### src/rtl/mem_pkg.sv
// Shared memory-map constants, arbiter state encoding and requester indices.
package mem_pkg;

  localparam int unsigned ADDR_W = 32;
  localparam int unsigned DATA_W = 32;
  localparam int unsigned BE_W   = 4;
  localparam int unsigned REQ_N  = 2;
  localparam int unsigned CNT_W  = 8;

  // BRAM DMEM window: [ADDR_LO_DEF, ADDR_HI_DEF)
  localparam logic [ADDR_W-1:0] ADDR_LO_DEF = 32'h0020_0000;
  localparam logic [ADDR_W-1:0] ADDR_HI_DEF = 32'h0025_0000;

  localparam int unsigned REQ_LSU = 0;
  localparam int unsigned REQ_DMA = 1;

  typedef enum logic {
    ARB    = 1'b0,
    LOCKED = 1'b1
  } arb_state_e;

  // Unsigned half-open window test on the full byte address.
  function automatic logic in_range(input logic [ADDR_W-1:0] addr,
                                    input logic [ADDR_W-1:0] lo,
                                    input logic [ADDR_W-1:0] hi);
    return (addr >= lo) && (addr < hi);
  endfunction

endpackage

### src/rtl/bram_port_arbiter_if.sv
// Requester-side bus of the port B arbiter: two requesters sharing one response path.
interface bram_port_arbiter_if;
  import mem_pkg::*;

  logic [REQ_N-1:0]  req;
  logic [REQ_N-1:0]  lock;
  logic [BE_W-1:0]   we0;
  logic [BE_W-1:0]   we1;
  logic [ADDR_W-1:0] addr0;
  logic [ADDR_W-1:0] addr1;
  logic [DATA_W-1:0] wdata0;
  logic [DATA_W-1:0] wdata1;
  logic [REQ_N-1:0]  gnt;
  logic [REQ_N-1:0]  rvalid;
  logic [REQ_N-1:0]  err;
  logic [DATA_W-1:0] rdata;

  modport master (
    output req, lock, we0, we1, addr0, addr1, wdata0, wdata1,
    input  gnt, rvalid, err, rdata
  );

  modport slave (
    input  req, lock, we0, we1, addr0, addr1, wdata0, wdata1,
    output gnt, rvalid, err, rdata
  );

endinterface

### src/rtl/bram_port_arbiter_rr_pick2.sv
// Two-way round-robin picker: a lone request wins, a tie goes to the one not served last.
module rr_pick2
  import mem_pkg::*;
(
  input  logic [REQ_N-1:0] req,
  input  logic             last,
  output logic [REQ_N-1:0] pick
);

  // Tie-break toward ~last; otherwise pass the single request through.
  always_comb begin
    pick = req;
    if (req == 2'b11) begin
      pick = last ? 2'b01 : 2'b10;
    end
  end

endmodule

### src/rtl/bram_port_arbiter.sv
// Shares BRAM port B between the LSU and the debug DMA with round-robin
// arbitration, bounded lock bursts and a range check on every access.
module bram_port_arbiter
  import mem_pkg::*;
#(
  parameter logic [ADDR_W-1:0] ADDR_LO  = ADDR_LO_DEF,
  parameter logic [ADDR_W-1:0] ADDR_HI  = ADDR_HI_DEF,
  parameter int unsigned       LOCK_MAX = 8
) (
  input  logic                clk,
  input  logic                rst_n,
  bram_port_arbiter_if.slave  bus,
  output logic [BE_W-1:0]     web,
  output logic [ADDR_W-1:0]   addrb,
  output logic [DATA_W-1:0]   dib,
  input  logic [DATA_W-1:0]   dob
);

  arb_state_e        state_q;
  arb_state_e        state_d;
  logic              last_q;
  logic              last_d;
  logic [CNT_W-1:0]  lock_cnt;
  logic [CNT_W-1:0]  cnt_d;
  logic [REQ_N-1:0]  pick;
  logic [REQ_N-1:0]  gnt_c;
  logic [REQ_N-1:0]  gnt;
  logic              sel;
  logic              hit;
  logic [BE_W-1:0]   we_sel;
  logic [REQ_N-1:0]  vld_q;
  logic              owner_q;
  logic              hit_q;

  rr_pick2 u_pick (
    .req  (bus.req),
    .last (last_q),
    .pick (pick)
  );

  // Arbitration state: FSM, most recent grantee, lock burst counter.
  always_ff @(posedge clk or negedge rst_n) begin
    if (!rst_n) begin
      state_q  <= ARB;
      last_q   <= 1'b1;
      lock_cnt <= '0;
    end else begin
      state_q  <= state_d;
      last_q   <= last_d;
      lock_cnt <= cnt_d;
    end
  end

  // Grant selection and lock entry/exit; in LOCKED the owner is last_q.
  always_comb begin
    state_d = state_q;
    last_d  = last_q;
    cnt_d   = lock_cnt;
    gnt_c   = '0;
    unique case (state_q)
      ARB: begin
        gnt_c = pick;
        if (|pick) begin
          last_d = pick[1];
          if (bus.lock[pick[1]] && (LOCK_MAX > 1)) begin
            state_d = LOCKED;
            cnt_d   = CNT_W'(1);
          end
        end
      end
      LOCKED: begin
        if (bus.req[last_q]) begin
          gnt_c[last_q] = 1'b1;
          cnt_d         = lock_cnt + CNT_W'(1);
        end
        if (!bus.req[last_q] || !bus.lock[last_q] ||
            (cnt_d == CNT_W'(LOCK_MAX))) begin
          state_d = ARB;
          cnt_d   = '0;
        end
      end
      default: begin
        state_d = ARB;
        cnt_d   = '0;
      end
    endcase
  end

  // Grant is forced low while reset is asserted so no write can slip through.
  assign gnt     = rst_n ? gnt_c : '0;
  assign bus.gnt = gnt;

  // Port B drive: steer the granted requester (requester 0 when idle), gate writes by hit.
  assign sel    = gnt[REQ_DMA];
  assign addrb  = sel ? bus.addr1  : bus.addr0;
  assign dib    = sel ? bus.wdata1 : bus.wdata0;
  assign we_sel = sel ? bus.we1    : bus.we0;
  assign hit    = in_range(addrb, ADDR_LO, ADDR_HI);
  assign web    = ((|gnt) && hit) ? we_sel : '0;

  // Response tracking: one entry per cycle, aligned with the BRAM's read latency.
  always_ff @(posedge clk or negedge rst_n) begin
    if (!rst_n) begin
      vld_q   <= '0;
      owner_q <= 1'b0;
      hit_q   <= 1'b0;
    end else begin
      vld_q   <= gnt;
      owner_q <= sel;
      hit_q   <= hit;
    end
  end

  assign bus.rvalid       = vld_q;
  assign bus.err[REQ_LSU] = vld_q[REQ_LSU] & ~owner_q & ~hit_q;
  assign bus.err[REQ_DMA] = vld_q[REQ_DMA] &  owner_q & ~hit_q;
  assign bus.rdata        = ((|vld_q) && hit_q) ? dob : '0;

endmodule

### src/flat_wrapper.sv
// flat-port wrapper written by rule: the top's interface ports become plain ports
module bram_port_arbiter_flat import mem_pkg::*;
#(
  parameter logic [ADDR_W-1:0] ADDR_LO  = ADDR_LO_DEF,
  parameter logic [ADDR_W-1:0] ADDR_HI  = ADDR_HI_DEF,
  parameter int unsigned       LOCK_MAX = 8
)
  (clk, rst_n, web, addrb, dib, dob, bus_req, bus_lock, bus_we0, bus_we1, bus_addr0, bus_addr1, bus_wdata0, bus_wdata1, bus_gnt, bus_rvalid, bus_err, bus_rdata);
  bram_port_arbiter_if bus_i ();
  input  logic clk;
  input  logic rst_n;
  output logic [BE_W-1:0] web;
  output logic [ADDR_W-1:0] addrb;
  output logic [DATA_W-1:0] dib;
  input  logic [DATA_W-1:0] dob;
  input wire logic [$bits(bus_i.req)-1:0] bus_req;
  input wire logic [$bits(bus_i.lock)-1:0] bus_lock;
  input wire logic [$bits(bus_i.we0)-1:0] bus_we0;
  input wire logic [$bits(bus_i.we1)-1:0] bus_we1;
  input wire logic [$bits(bus_i.addr0)-1:0] bus_addr0;
  input wire logic [$bits(bus_i.addr1)-1:0] bus_addr1;
  input wire logic [$bits(bus_i.wdata0)-1:0] bus_wdata0;
  input wire logic [$bits(bus_i.wdata1)-1:0] bus_wdata1;
  output wire logic [$bits(bus_i.gnt)-1:0] bus_gnt;
  output wire logic [$bits(bus_i.rvalid)-1:0] bus_rvalid;
  output wire logic [$bits(bus_i.err)-1:0] bus_err;
  output wire logic [$bits(bus_i.rdata)-1:0] bus_rdata;
  assign bus_i.req = bus_req;
  assign bus_i.lock = bus_lock;
  assign bus_i.we0 = bus_we0;
  assign bus_i.we1 = bus_we1;
  assign bus_i.addr0 = bus_addr0;
  assign bus_i.addr1 = bus_addr1;
  assign bus_i.wdata0 = bus_wdata0;
  assign bus_i.wdata1 = bus_wdata1;
  assign bus_gnt = bus_i.gnt;
  assign bus_rvalid = bus_i.rvalid;
  assign bus_err = bus_i.err;
  assign bus_rdata = bus_i.rdata;
  bram_port_arbiter #(.ADDR_LO(ADDR_LO), .ADDR_HI(ADDR_HI), .LOCK_MAX(LOCK_MAX)) u_core (.clk(clk), .rst_n(rst_n), .bus(bus_i), .web(web), .addrb(addrb), .dib(dib), .dob(dob));
endmodule
### config.mk
export PLATFORM = asap7
export DESIGN_NAME = bram_port_arbiter_flat
export DESIGN_NICKNAME = d
export VERILOG_FILES = /design/src/rtl/mem_pkg.sv /design/src/rtl/bram_port_arbiter_if.sv /design/src/rtl/bram_port_arbiter_rr_pick2.sv /design/src/rtl/bram_port_arbiter.sv /design/src/flat_wrapper.sv
export SDC_FILE = /design/constraint.sdc
export NUM_CORES = 1
export LEC_CHECK = 0
export ABC_AREA = 0
export BUFFER_PORTS_ARGS = -buffer_cell BUFx4_ASAP7_75t_R
export CAP_MARGIN = 10
export CORE_MARGIN = 1
export CORE_UTILIZATION = 29
export CORNER = WC
export DETAILED_ROUTE_END_ITERATION = 10
export PLACE_DENSITY_LB_ADDON = 0.25
export SLEW_MARGIN = 20
export SYNTH_ARGS = -nofsm -noshare
export SYNTH_HDL_FRONTEND = slang
export SYNTH_HIERARCHICAL = 1
export SYNTH_MINIMUM_KEEP_SIZE = 0
export SYNTH_SLANG_ARGS = --single-unit
### constraint.sdc
# times in ps, capacitances in fF
create_clock -name clk -period 740 [get_ports clk]
set_input_delay 148 -clock clk [delete_from_list [all_inputs] [get_ports clk]]
set_output_delay 148 -clock clk [all_outputs]
set_load 1 [all_outputs]
== Word level (Yosys, flattened, before mapping) ==
Index checks and enable logic that the tools add are counted.

* Flip-flop bits (word level): 14
* Bits of input ports: 174
* Output and inout bits: 106
* Word-level logic and storage cells: 64

* Add/sub/neg operators: 1
* Order comparisons: 5
* Equality and inequality tests: 4
* Multiplexer cells: 28
* Bitwise logic cells: 7
* Reduce and logical (&&, ||, !) cells: 13

{| class="wikitable"
|+ Operators by type and width
! kind !! count
|-
| two-way mux 32 bit || 3
|-
| two-way mux 8 bit || 5
|-
| >= comparator 32 x 22 -> 1 bit (second input constant) || 1
|-
| < comparator 32 x 22 -> 1 bit (second input constant) || 1
|-
| one-hot mux 8 bit (2 select lines) || 1
|-
| two-way mux 1 bit || 10
|-
| adder 8 x 1 -> 8 bit (second input constant) || 1
|-
| == test 8 x 4 -> 1 bit (second input constant) || 1
|-
| two-way mux 2 bit || 4
|-
| two-way mux 4 bit || 2
|-
| OR reduction 2 bit || 3
|-
| bitwise AND 1 bit || 4
|-
| logical AND 1 bit || 4
|-
| < comparator 1 x 2 -> 1 bit (second input constant) || 2
|-
| inequality test 2 x 1 -> 1 bit (second input constant) || 2
|-
| one-hot mux 2 bit (2 select lines) || 1
|-
| AND reduction 2 bit || 2
|-
| inverter 1 bit || 3
|-
| == test 2 bit (second input constant) || 1
|-
| logical NOT 1 bit || 2
|-
| logical OR 1 bit || 2
|-
| one-hot mux 1 bit (2 select lines) || 1
|-
| demux 1 bit (select 1 bit) || 1
|-
| >= comparator 1 bit (second input constant) || 1
|}

== Longest topological paths before layout ==
Gate-level depths: netlist of the first run.

* Word-level depth: 12
* Depth in mapped cells: 9
* Depth with buffers taken out: 9

== Hierarchy ==
Netlist of the first run, hierarchy kept.

{| class="wikitable"
|+ By module, submodules not included
! module !! times used !! cells each !! area an instance (sq um) !! seq. area each (sq um)
|-
| bram_port_arbiter || 1 || 307 || 31.478 || 4.928
|-
| rr_pick2 || 1 || 3 || 0.277 || 0.000
|}

== Worst setup path after synthesis of the first run ==
No wires, ideal clock.

* Path kind: register -> output
* Start point: reg u_core.last_q
* End point: out web[0]
* Data arrival time: 483.9 ps
* Data required time: 592.0 ps
* Slack: 108.1 ps
* Cell stages (with the launch flop): 10
* Path buffers: 0
* Cell sequence: DFFASRHQNx1 > INVx2 > AOI21x1 > AND2x2 > AO31x2 > NAND2x2 > INVx3 > OR5x1 > AOI211x1 > OA21x2

* Elaborated cells between the ends (all ways): 20
* Classes of those cells: order compare (4); mux (12); reduce/logical (4)

{| class="wikitable"
|+ RTL lines
! what !! RTL line !! text
|-
| from (decl) || bram_port_arbiter.sv:21 || <nowiki>logic last_q;</nowiki>
|-
| from (signal assigned) || bram_port_arbiter.sv:49 || <nowiki>last_q <= last_d;</nowiki>
|-
| two-way mux 2 bit * || bram_port_arbiter_rr_pick2.sv:14 || <nowiki>pick = last ? 2'b01 : 2'b10;</nowiki>
|-
| two-way mux 2 bit * || bram_port_arbiter_rr_pick2.sv:13 || <nowiki>if (req == 2'b11) begin</nowiki>
|-
| net u_core.pick[1] || bram_port_arbiter.sv:25 || <nowiki>logic [REQ_N-1:0] pick;</nowiki>
|-
| one-hot mux 2 bit (2 select lines) * || bram_port_arbiter.sv:60 || <nowiki>unique case (state_q)</nowiki>
|-
| two-way mux 2 bit * || bram_port_arbiter.sv:90 || <nowiki>assign gnt = rst_n ? gnt_c : '0;</nowiki>
|-
| net bus_gnt[1] || flat_wrapper.sv:24 || <nowiki>output wire logic [$bits(bus_i.gnt)-1:0] bus_gnt;</nowiki>
|-
| two-way mux 32 bit || bram_port_arbiter.sv:95 || <nowiki>assign addrb = sel ? bus.addr1 : bus.addr0;</nowiki>
|-
| >= comparator 32 x 22 -> 1 bit or < comparator 32 x 22 -> 1 bit (tied branches) || mem_pkg.sv:26 || <nowiki>return (addr >= lo) && (addr < hi);</nowiki>
|-
| logical AND 1 bit || mem_pkg.sv:26 ||
|-
| logical AND 1 bit || bram_port_arbiter.sv:99 || <nowiki>assign web = ((|gnt) && hit) ? we_sel : '0;</nowiki>
|-
| two-way mux 4 bit * || bram_port_arbiter.sv:99 ||
|-
| to (decl) || flat_wrapper.sv:12 || <nowiki>output logic [BE_W-1:0] web;</nowiki>
|}

Mark *: on every way through the listed nets, which the timed path passes. The rest lies on a longest branch. The select of a mux whose other input is x is not followed.

== Final worst setup path of the first run ==
* Start point: reg u_core.last_q
* End point: out web[1]

* Elaborated cells between the ends (all ways): 20
* Classes of those cells: order compare (4); mux (12); reduce/logical (4)

{| class="wikitable"
|+ RTL lines
! what !! RTL line
|-
| two-way mux 2 bit * || bram_port_arbiter_rr_pick2.sv:14
|-
| two-way mux 2 bit * || bram_port_arbiter_rr_pick2.sv:13
|-
| net u_core.pick[1] || bram_port_arbiter.sv:25
|-
| one-hot mux 2 bit (2 select lines) * || bram_port_arbiter.sv:60
|-
| two-way mux 2 bit * || bram_port_arbiter.sv:90
|-
| two-way mux 32 bit || bram_port_arbiter.sv:95
|-
| >= comparator 32 x 22 -> 1 bit or < comparator 32 x 22 -> 1 bit (tied branches) || mem_pkg.sv:26
|-
| logical AND 1 bit || mem_pkg.sv:26
|-
| logical AND 1 bit || bram_port_arbiter.sv:99
|-
| two-way mux 4 bit * || bram_port_arbiter.sv:99
|}

Marked as above.

==> results.py, run 1 <==
metrics = {
    "critical_path": {
        "critPathArrivalTime_ps": 564,
        "timing.rr.end": "u_core/lock_cnt[2]",
        "cp_slowest_cell": "DFFASRHQNx1",
        "cp-start-kind": "register",
        "r2r_cells": 7,
        "crit_required_ps": 592,
        "worstPathCellList": "INVx2 -> AOI21x1 -> AND2x2 -> AO31x2 -> NAND2x2 -> INVx3 -> OR5x1 -> AOI211x1 -> OA21x2 -> BUFx4",
        "r2r-start": "u_core/last_q",
        "reg2reg_slack_ps": 298,
        "max_stage_delay_ps": 115,
        "crit_type": "register to output port",
        "cp_max_fo": 6,
        "path_buf_inv": 3,
        "cp_top_family": "compound AO/OA/AOI/OAI gates",
        "crit_path_end_kind": "output port",
    },
    "detailed_routing": {
        "wire_per_inst_um": 2.21,
        "drc_errors": 0,
        "drt-pass1-iter-count": 2,
        "m4WireLength_um": 274,
        "vias": 4207,
        "routed-wl-m3_um": 593,
        "m2_length_um": 463,
        "drtIter0Drc": 127,
        "antenna_left": 0,
        "totalWireLength_um": 1470,
        "via_per_inst": 6.32,
    },
    "clock_tree": {
        "cts_buffers": 3,
        "cts_tree": "built",
        "post_cts_resized": 0,
        "cts.htree.levels": 1,
        "root_buffer": "BUFx2",
        "clkSlewWorstSetupHoldPaths_ps": 36,
        "cts.sinks": 13,
        "clk_path_buf_depth": 2,
        "clock_latency_ps": 60,
    },
    "sta": {
        "fin_tns_setup_ps": 0,
        "tightest_slew_ps": 184,
        "period_share_pct": 96.2,
        "setup_viol": 0,
        "rsz0062_at_grt": "no",
        "max_clock_freq_ghz": 1.40,
        "finalCriticalPeriod_ps": 712,
        "slew_headroom_pct": 42.4,
        "finalHoldViolations": 0,
        "slew_violations": 0,
        "clock_skew_ps": 4.17,
    },
    "floorplan": {
        "die_area_um2": 155,
        "start_util_pct": 29.7,
        "fp.dieW_um": 12.5,
        "core_area_um2": 107,
        "pin_count": 280,
        "rows": 38,
        "dieHeight_um": 12.5,
    },
    "min_path": {
        "holdCritPathClass": "register to register",
        "holdPathEnd": "u_core/lock_cnt[7]",
        "min_from": "u_core/lock_cnt[7]",
        "hold-path-cell-count": 1,
    },
    "global_route": {
        "grt_pass1_vias": 4065,
        "grt-ovfl-total": 0,
        "grt_max_degree": 66,
        "grt_usage_pct": 11.0,
        "grt_pass1_wl_um": 2170,
    },
    "placed_design": {
        "numPortBuffers": 279,
        "place_congestion": 0.584,
        "place_hpwl_um": 1270,
    },
    "pwr": {
        "leakage_uw": 0.949,
        "power_density_nw_per_um2": 2410,
        "peakVddDrop_mv": 0.904,
    },
    "final_layout": {
        "final_cell_mix": "BUFx4, AND3x1, AO21x1",
        "drive_gt1_share_pct": 61.2,
        "fillers": 609,
        "final_util_pct": 58.2,
        "antenna_cells": 0,
        "nets": 765,
        "area.growth.synth_to_final_pct": 96.1,
        "final_common_cell": "BUFx4",
    },
    "logic_synthesis": {
        "synth_warnings": 34,
        "synth_top_area_cell": "AND3x1",
        "synth.ff_latch_count": 13,
        "synth_area_um2": 31.8,
        "synthDistinctLibCells": 26,
        "synthTopCellsByArea": "AND3x1, AO21x1, DFFASRHQNx1",
        "ys_seq_area_share_pct": 15.5,
        "synthCells": 310,
        "synth_top_area_share_pct": 19.6,
        "synth.avg_cell_area_um2": 0.102,
    },
    "status": {
        "status": "finished, final reports clean",
    },
    "run": {
        "drv_cap": 0,
    },
}
[sequential cells by signal (all words and copies together) (netlist names)]
signal	cells
u_core/lock_cnt	8
u_core/state_q	1
u_core/hit_q	1
u_core/owner_q	1
u_core/last_q	1
u_core/bus.rvalid	1
[synth_stat cells]
library cell	number
OR2x2	5
OR4x1	9
AOI211x1	1
OR3x1	2
AND4x1	3
NOR2x1	9
OAI21x1	9
AND2x2	39
INVx1	13
OAI22x1	3
NAND2x1	5
AOI21x1	6
AO21x1	67
BUFx2	29
NOR3x1	1
OA31x2	4
NAND2x2	1
AND5x1	2
OA21x2	11
OR5x1	2
INVx2	2
TIEHIx1	1
DFFASRHQNx1	13
INVx3	1
AO31x2	1
AND3x1	71
[layout make-up]
| type | count | area, um^2 | area share, % |
|---|---|---|---|
| Timing Repair Buffer | 293 | 29.6 | 47.5 |
| Multi-Input combinational cell | 251 | 23.9 | 38.4 |
| Sequential cell | 13 | 4.93 | 7.91 |
| Tap cell | 76 | 2.22 | 3.56 |
| Inverter | 16 | 0.758 | 1.22 |
| Tie cell | 13 | 0.569 | 0.913 |
| Clock buffer | 4 | 0.292 | 0.468 |
[worst max path at each step]
stage	startpoint	endpoint	slack [ps]	cells after the start
2_1_floorplan	u_core/last_q	web[0]	108	9
3_3_place_gp	bus_req[1]	web[3]	41	11
3_5_place_dp	bus_req[1]	web[1]	36	11
4_1_cts	u_core/last_q	web[1]	3	10
5_1_grt	u_core/last_q	web[1]	2	10
6_report	u_core/last_q	web[1]	28	10
[stage by stage]
step | setup slack, ps | std cells | hold WS (ps) | cell area [um^2] | total power, uW
after global routing | 2.02 | 666 | 92.5 | 62.3 | 156
final | 27.8 | 666 | 87.9 | 62.3 | 150
after detailed placement | 35.7 | 657 | 88.3 | 61.6 | 138
after floorplan | 108 | 322 | 84.0 | 32.3 | 82.8
after CTS | 2.68 | 661 | 88.8 | 61.9 | 148
after global placement | 40.8 | 657 | 87.2 | 61.6 | 138
[cell families (layout without fill, tap and decap cells)]
family	after synthesis	count (layout)	synth area share (%)
DFF	13	13	15.5
buffers and inverters	45	313	9.04
and+or+nand+nor	149	149	42.4
other	1	13	0.138
AOI/OAI and AO/OA	102	102	32.9
[repair_timing]
action | in CTS | in global routing
hold buffers | 0 | 0
endpoints found under the setup margin | 0 | 46
setup buffers | 0 | 5
[power breakdown]
part	internal (uW)	switching [uW]	total, uW	leakage, uW
logic	71.8	50.4	123	0.919
clock network	4.26	5.15	9.42	0.00377
registers	14.6	2.98	17.6	0.0256
[per-layer routing]
layer / share of wire [%] / global-route usage [%]
M7: 0 / 0
M3: 40 / 19.2
M6: 0 / 0
M4: 19 / 7.04
M2: 31 / 22.7
M5: 9.3 / 5.79
Power figures use the tool's default switching activity.
==> inputs of run 2 (changes only) <==
CELL_PAD_IN_SITES_DETAIL_PLACEMENT = 1   (was default)
CELL_PAD_IN_SITES_GLOBAL_PLACEMENT = 1   (was default)
CORE_UTILIZATION = 24   (was 29)
==> run 2 against run 1 <==
Effect of this change:
- sequential power hardly changed
- setup slack worse by 0.74 ps
- sequential cell count stayed put
==> results.py, run 2 (same netlist as run 1, synthesis figures left out) <==
metrics = {
    "detailed_routing": {
        "m2_length_um": 563,
        "totalWireLength_um": 1560,
        "vias": 4270,
        "routed-wl-m3_um": 653,
        "m4WireLength_um": 188,
        "drc_errors": 0,
        "via_per_inst": 6.34,
        "wire_per_inst_um": 2.32,
        "drt-pass1-iter-count": 3,
        "drtIter0Drc": 97,
        "antenna_left": 0,
    },
    "clock_tree": {
        "holdBufCountCts": 0,
        "cts.sinks": 13,
        "cts_buffers": 3,
        "clk_path_buf_depth": 2,
        "cts.htree.levels": 1,
        "clock_latency_ps": 70,
        "cts_tree": "built",
        "clkSlewWorstSetupHoldPaths_ps": 28,
        "root_buffer": "BUFx4",
    },
    "sta": {
        "clock_skew_ps": 3.32,
        "setup_viol": 0,
        "period_share_pct": 96.3,
        "tightest_slew_ps": 183,
        "slew_violations": 0,
        "slew_headroom_pct": 42.8,
        "finalHoldViolations": 0,
        "fin_tns_setup_ps": 0,
        "finalCriticalPeriod_ps": 713,
        "max_clock_freq_ghz": 1.40,
    },
    "floorplan": {
        "core_area_um2": 130,
        "dieHeight_um": 13.5,
        "rows": 42,
        "pin_count": 280,
        "die_area_um2": 182,
        "start_util_pct": 24.5,
        "fp.dieW_um": 13.5,
    },
    "final_layout": {
        "final_cell_mix": "BUFx4, AND3x1, AO21x1",
        "nets": 764,
        "antenna_cells": 0,
        "top_register": "u_core/lock_cnt",
        "final_common_cell": "BUFx4",
        "largest_reg_flops": 8,
        "final_util_pct": 48.3,
        "fillers": 1004,
        "area.growth.synth_to_final_pct": 97.6,
        "final_area_um2": 62.8,
        "drive_gt1_share_pct": 61.1,
    },
    "critical_path": {
        "crit_required_ps": 592,
        "crit_type": "register to output port",
        "cp-start-kind": "register",
        "crit_path_end_kind": "output port",
        "cp_max_fo": 62,
        "critPathArrivalTime_ps": 565,
    },
    "global_route": {
        "grt_pass1_wl_um": 2320,
        "grt_usage_pct": 9.99,
        "grt_pass1_vias": 4185,
        "grt-ovfl-total": 0,
        "grt_max_degree": 63,
    },
    "placed_design": {
        "placed_cell_area_um2": 61.8,
        "numPortBuffers": 279,
        "place_congestion": 0.588,
        "place_hpwl_um": 1340,
    },
    "run": {
        "drv_cap": 0,
    },
    "min_path": {
        "holdCritPathClass": "register to register",
    },
    "status": {
        "status": "finished, final reports clean",
    },
    "pwr": {
        "pwr-share-comb_pct": 78.9,
        "switchingPower_uw": 59.6,
        "clkPwrFrac_pct": 10.0,
        "peakVddDrop_mv": 1.00,
        "power_density_nw_per_um2": 2510,
        "p_int_uw": 97.0,
        "swShare_pct": 37.8,
        "p_seq_share_pct": 11.2,
        "leakage_uw": 0.956,
    },
}
-- run 2: cell types whose count changed in the layout (fill, tap and decap cells not counted), sizes merged --
cell	previous run	this run
BUF	297	296
-- run 2: area by class of cell --
cell class              instances  area [um^2]  area share (%)
clock buffers                   4        0.510           0.813
inverters                      16        0.758            1.21
multi-input cells             251         23.9            38.1
flip-flops and latches         13         4.93            7.85
well taps                      84         2.45            3.90
tie cells                      13        0.569           0.906
repair buffers                292         29.6            47.2
-- run 2: layer usage --
layer	up-vias	part of all wire, %	global-route usage (%)
M1	1649	-	-
M2	2096	36	20.8
M3	364	42	18.4
M4	161	12	4.90
M5	0	10	5.24
M6	0	0	0
M7	-	0	0
-- run 2: worst max-delay path, stage by stage, from the launching register on --
cell and delay (ps):
DFFASRHQNx1 105, INVx2 30, AOI21x1 24, AND2x2 34, AO31x2 41, BUFx8 63
AOI21x1 32, OAI22x1 31, AOI211x1 49, OA21x2 45, BUFx4 34
-- run 2: final timing paths --
check	start	to	slack [ps]	cells after the start
setup / recovery	u_core/last_q	web[0]	27	10
hold / removal	u_core/lock_cnt[7]	u_core/lock_cnt[7]	89	1
setup reg to reg	u_core/last_q	u_core/lock_cnt[3]	296	7
hold reg to reg	u_core/lock_cnt[7]	u_core/lock_cnt[7]	89	1
max in group asynchronous	rst_n	u_core/last_q	515	2
min in group asynchronous	rst_n	u_core/bus.rvalid[0]	144	2
-- run 2: through the flow --
stage / worst slack, ps / hold WS, ps / total power, uW / std cells
6_report: 27.0 / 88.8 / 158 / 673
3_3_place_gp: 26.9 / 87.8 / 138 / 664
5_1_grt: -0.744 / 92.8 / 164 / 673
4_1_cts: 2.02 / 88.9 / 156 / 669
2_1_floorplan: 108 / 84.0 / 82.8 / 322
3_5_place_dp: 17.2 / 88.4 / 139 / 664
-- run 2: power by group through the flow --
stage / Sequential (uW) / Combinational [uW] / Clock [uW]
6_report: 17.6 / 124 / 15.7
3_3_place_gp: 18.9 / 119 / 0
5_1_grt: 17.9 / 130 / 16.4
3_5_place_dp: 19.0 / 120 / 0
2_1_floorplan: 18.2 / 64.5 / 0
4_1_cts: 18.0 / 122 / 15.9
-- run 2: what timing repair did --
action,in CTS,in global routing
setup endpoints to repair,4,4
gates resized for setup,1,0
hold endpoints to repair,0,0
pin swaps,0,1
setup buffers,1,4
==> inputs of run 3 (changes only) <==
SYNTH_HIERARCHICAL = default   (was 1)
SYNTH_MINIMUM_KEEP_SIZE = default   (was 0)
==> run 3 against run 2 <==
Effect of this change:
- sequential share of layout area increased by 0.14 points
- critical path type unchanged
- clock power shrank 25%
- area after synthesis is essentially flat
==> results.py, run 3 <==
metrics = {
    "critical_path": {
        "cp_slowest_cell": "DFFASRHQNx1",
        "crit_path_end_kind": "output port",
        "crit_required_ps": 592,
        "cp_max_fo": 54,
        "path_buf_inv": 2,
        "max_stage_delay_ps": 139,
        "cp-start-kind": "register",
        "critPathArrivalTime_ps": 544,
        "worstPathCellList": "OR3x1 -> BUFx3 -> AND3x1 -> AO21x1 -> BUFx4",
        "crit_type": "register to output port",
        "cp_top_family": "buffers and inverters",
    },
    "placed_design": {
        "place_hpwl_um": 1340,
        "place_congestion": 0.584,
        "numPortBuffers": 279,
        "dpl.cell_count": 663,
        "placed_cell_area_um2": 61.3,
    },
    "logic_synthesis": {
        "synth.top_cells.by_count": "AO21x1, AND3x1, AND2x2, BUFx2",
        "synthCells": 308,
        "synth.avg_cell_area_um2": 0.103,
        "synth_warnings": 1,
        "synthDistinctLibCells": 27,
        "ys.flop_type": "DFFASRHQNx1",
        "synth_most_common_cell": "AO21x1",
        "async_flop_share_pct": 100,
        "synthTopCellsByArea": "AO21x1, AND3x1, DFFASRHQNx1",
        "synth_area_um2": 31.8,
        "ys_seq_area_share_pct": 15.5,
        "synth_top_area_share_pct": 20.6,
        "synth.ff_latch_count": 13,
        "synth_top_area_cell": "AO21x1",
    },
    "global_route": {
        "grt_usage_pct": 9.55,
        "grt-ovfl-total": 0,
        "grt_pass1_vias": 4193,
        "grt_max_degree": 55,
        "grt_pass1_wl_um": 2200,
    },
    "clock_tree": {
        "cts.htree.levels": 1,
        "post-cts-setup-buffers": 0,
        "clk_path_buf_depth": 2,
        "holdBufCountCts": 0,
        "clkSlewWorstSetupHoldPaths_ps": 26,
        "clock_latency_ps": 69,
        "cts.sinks": 13,
        "cts_tree": "built",
        "post_cts_resized": 0,
        "root_buffer": "BUFx4",
        "cts_buffers": 3,
    },
    "floorplan": {
        "dieHeight_um": 13.5,
        "fp.dieW_um": 13.5,
        "rows": 42,
        "pin_count": 280,
        "core_area_um2": 130,
        "start_util_pct": 24.5,
        "die_area_um2": 182,
    },
    "sta": {
        "slew_headroom_pct": 40.0,
        "setup_viol": 0,
        "max_clock_freq_ghz": 1.44,
        "tightest_slew_ps": 192,
        "finalHoldViolations": 0,
        "finalCriticalPeriod_ps": 692,
        "period_share_pct": 93.6,
        "clock_skew_ps": 3.40,
        "slew_violations": 0,
        "rsz0062_at_grt": "no",
        "fin_tns_setup_ps": 0,
    },
    "final_layout": {
        "top_register": "u_core.lock_cnt",
        "drive_gt1_share_pct": 59.5,
        "final_area_um2": 61.6,
        "final_cell_mix": "BUFx4, AO21x1, AND3x1",
        "final_util_pct": 47.5,
        "final_common_cell": "BUFx4",
        "nets": 758,
        "finalNonFillerCells": 667,
        "antenna_cells": 0,
        "area.growth.synth_to_final_pct": 93.9,
        "largest_reg_flops": 8,
    },
    "pwr": {
        "power_density_nw_per_um2": 2640,
        "leakage_uw": 0.939,
        "peakVddDrop_mv": 0.869,
    },
    "detailed_routing": {
        "via_per_inst": 6.37,
        "antenna_left": 0,
        "drt-pass1-iter-count": 3,
        "vias": 4248,
        "totalWireLength_um": 1520,
        "m2_length_um": 501,
        "routed-wl-m3_um": 587,
        "drc_errors": 0,
        "wire_per_inst_um": 2.28,
        "drtIter0Drc": 92,
        "m4WireLength_um": 249,
    },
    "run": {
        "drv_cap": 0,
    },
    "min_path": {
        "holdCritPathClass": "primary input to asynchronous set/reset pin",
    },
    "status": {
        "status": "finished, final reports clean",
    },
}
## run 3: cell types whose count changed after synthesis, moves of 5 or more
cell     previous run  this run
OAI21x1             9         4
OR2x2               5         0
AO21x1             67        75
BUFx2              29        21
OR3x1               2         7
## run 3: logic make-up (layout without fill, tap and decap cells)
| group | count (synthesis) | after routing | synth area share, % |
|---|---|---|---|
| AND/OR/NAND/NOR | 148 | 148 | 42.6 |
| buffers and inverters | 44 | 307 | 11.1 |
| flip-flops | 13 | 13 | 15.5 |
| other | 1 | 13 | 0.138 |
| AO/OA/AOI/OAI | 102 | 102 | 30.7 |
## run 3: routing by layer
metal	track usage, %	vias to the layer above	part of all wire [%]
M7	0	-	0
M6	0	0	0
M5	5.68	4	12
M4	6.40	173	16
M3	16.5	405	39
M2	19.0	2025	33
M1	-	1641	-
## run 3: through the flow
| stage | hold slack [ps] | setup slack (ps) | power (uW) |
|---|---|---|---|
| 2_1_floorplan | 86.7 | 179 | 102 |
| 3_3_place_gp | 89.5 | 72.1 | 151 |
| 3_5_place_dp | 95.3 | 64.1 | 152 |
| 4_1_cts | 83.0 | 51.4 | 164 |
| 5_1_grt | 80.6 | 18.6 | 171 |
| 6_report | 82.2 | 47.7 | 163 |
## run 3: worst paths after layout
check | cells past startpoint | start | slack, ps | endpoint
hold reg to reg | 1 | u_core.lock_cnt[7] | 94 | u_core.lock_cnt[7]
setup / recovery | 5 | u_core.last_q | 48 | addrb[22]
max in group asynchronous | 1 | rst_n | 614 | u_core.last_q
min in group clk | 1 | u_core.lock_cnt[7] | 94 | u_core.lock_cnt[7]
hold / removal | 1 | rst_n | 82 | u_core.lock_cnt[6]
setup reg to reg | 4 | u_core.lock_cnt[0] | 322 | u_core.lock_cnt[7]
## run 3: final cells by class
cell class                 instances  area (um^2)
inverter                          14        0.671
tap                               84         2.45
fill                             988         68.2
sequential                        13         4.93
clock buffer                       4        0.379
multi-input combinational        250         23.3
timing repair buffer             289         29.3
tie                               13        0.569
## run 3: report_power, final
group	switching, uW	total [uW]	internal (uW)
logic	52.1	126	72.7
registers	7.52	25.5	17.9
clock network	5.04	11.8	6.71
total	64.7	163	97.3
## run 3: worst register-to-register path, stage by stage, from the launching register on
cell         delay [ps]
DFFASRHQNx1         142
OR4x1                85
OR4x1                81
OR3x1                56
AOI22x1              23
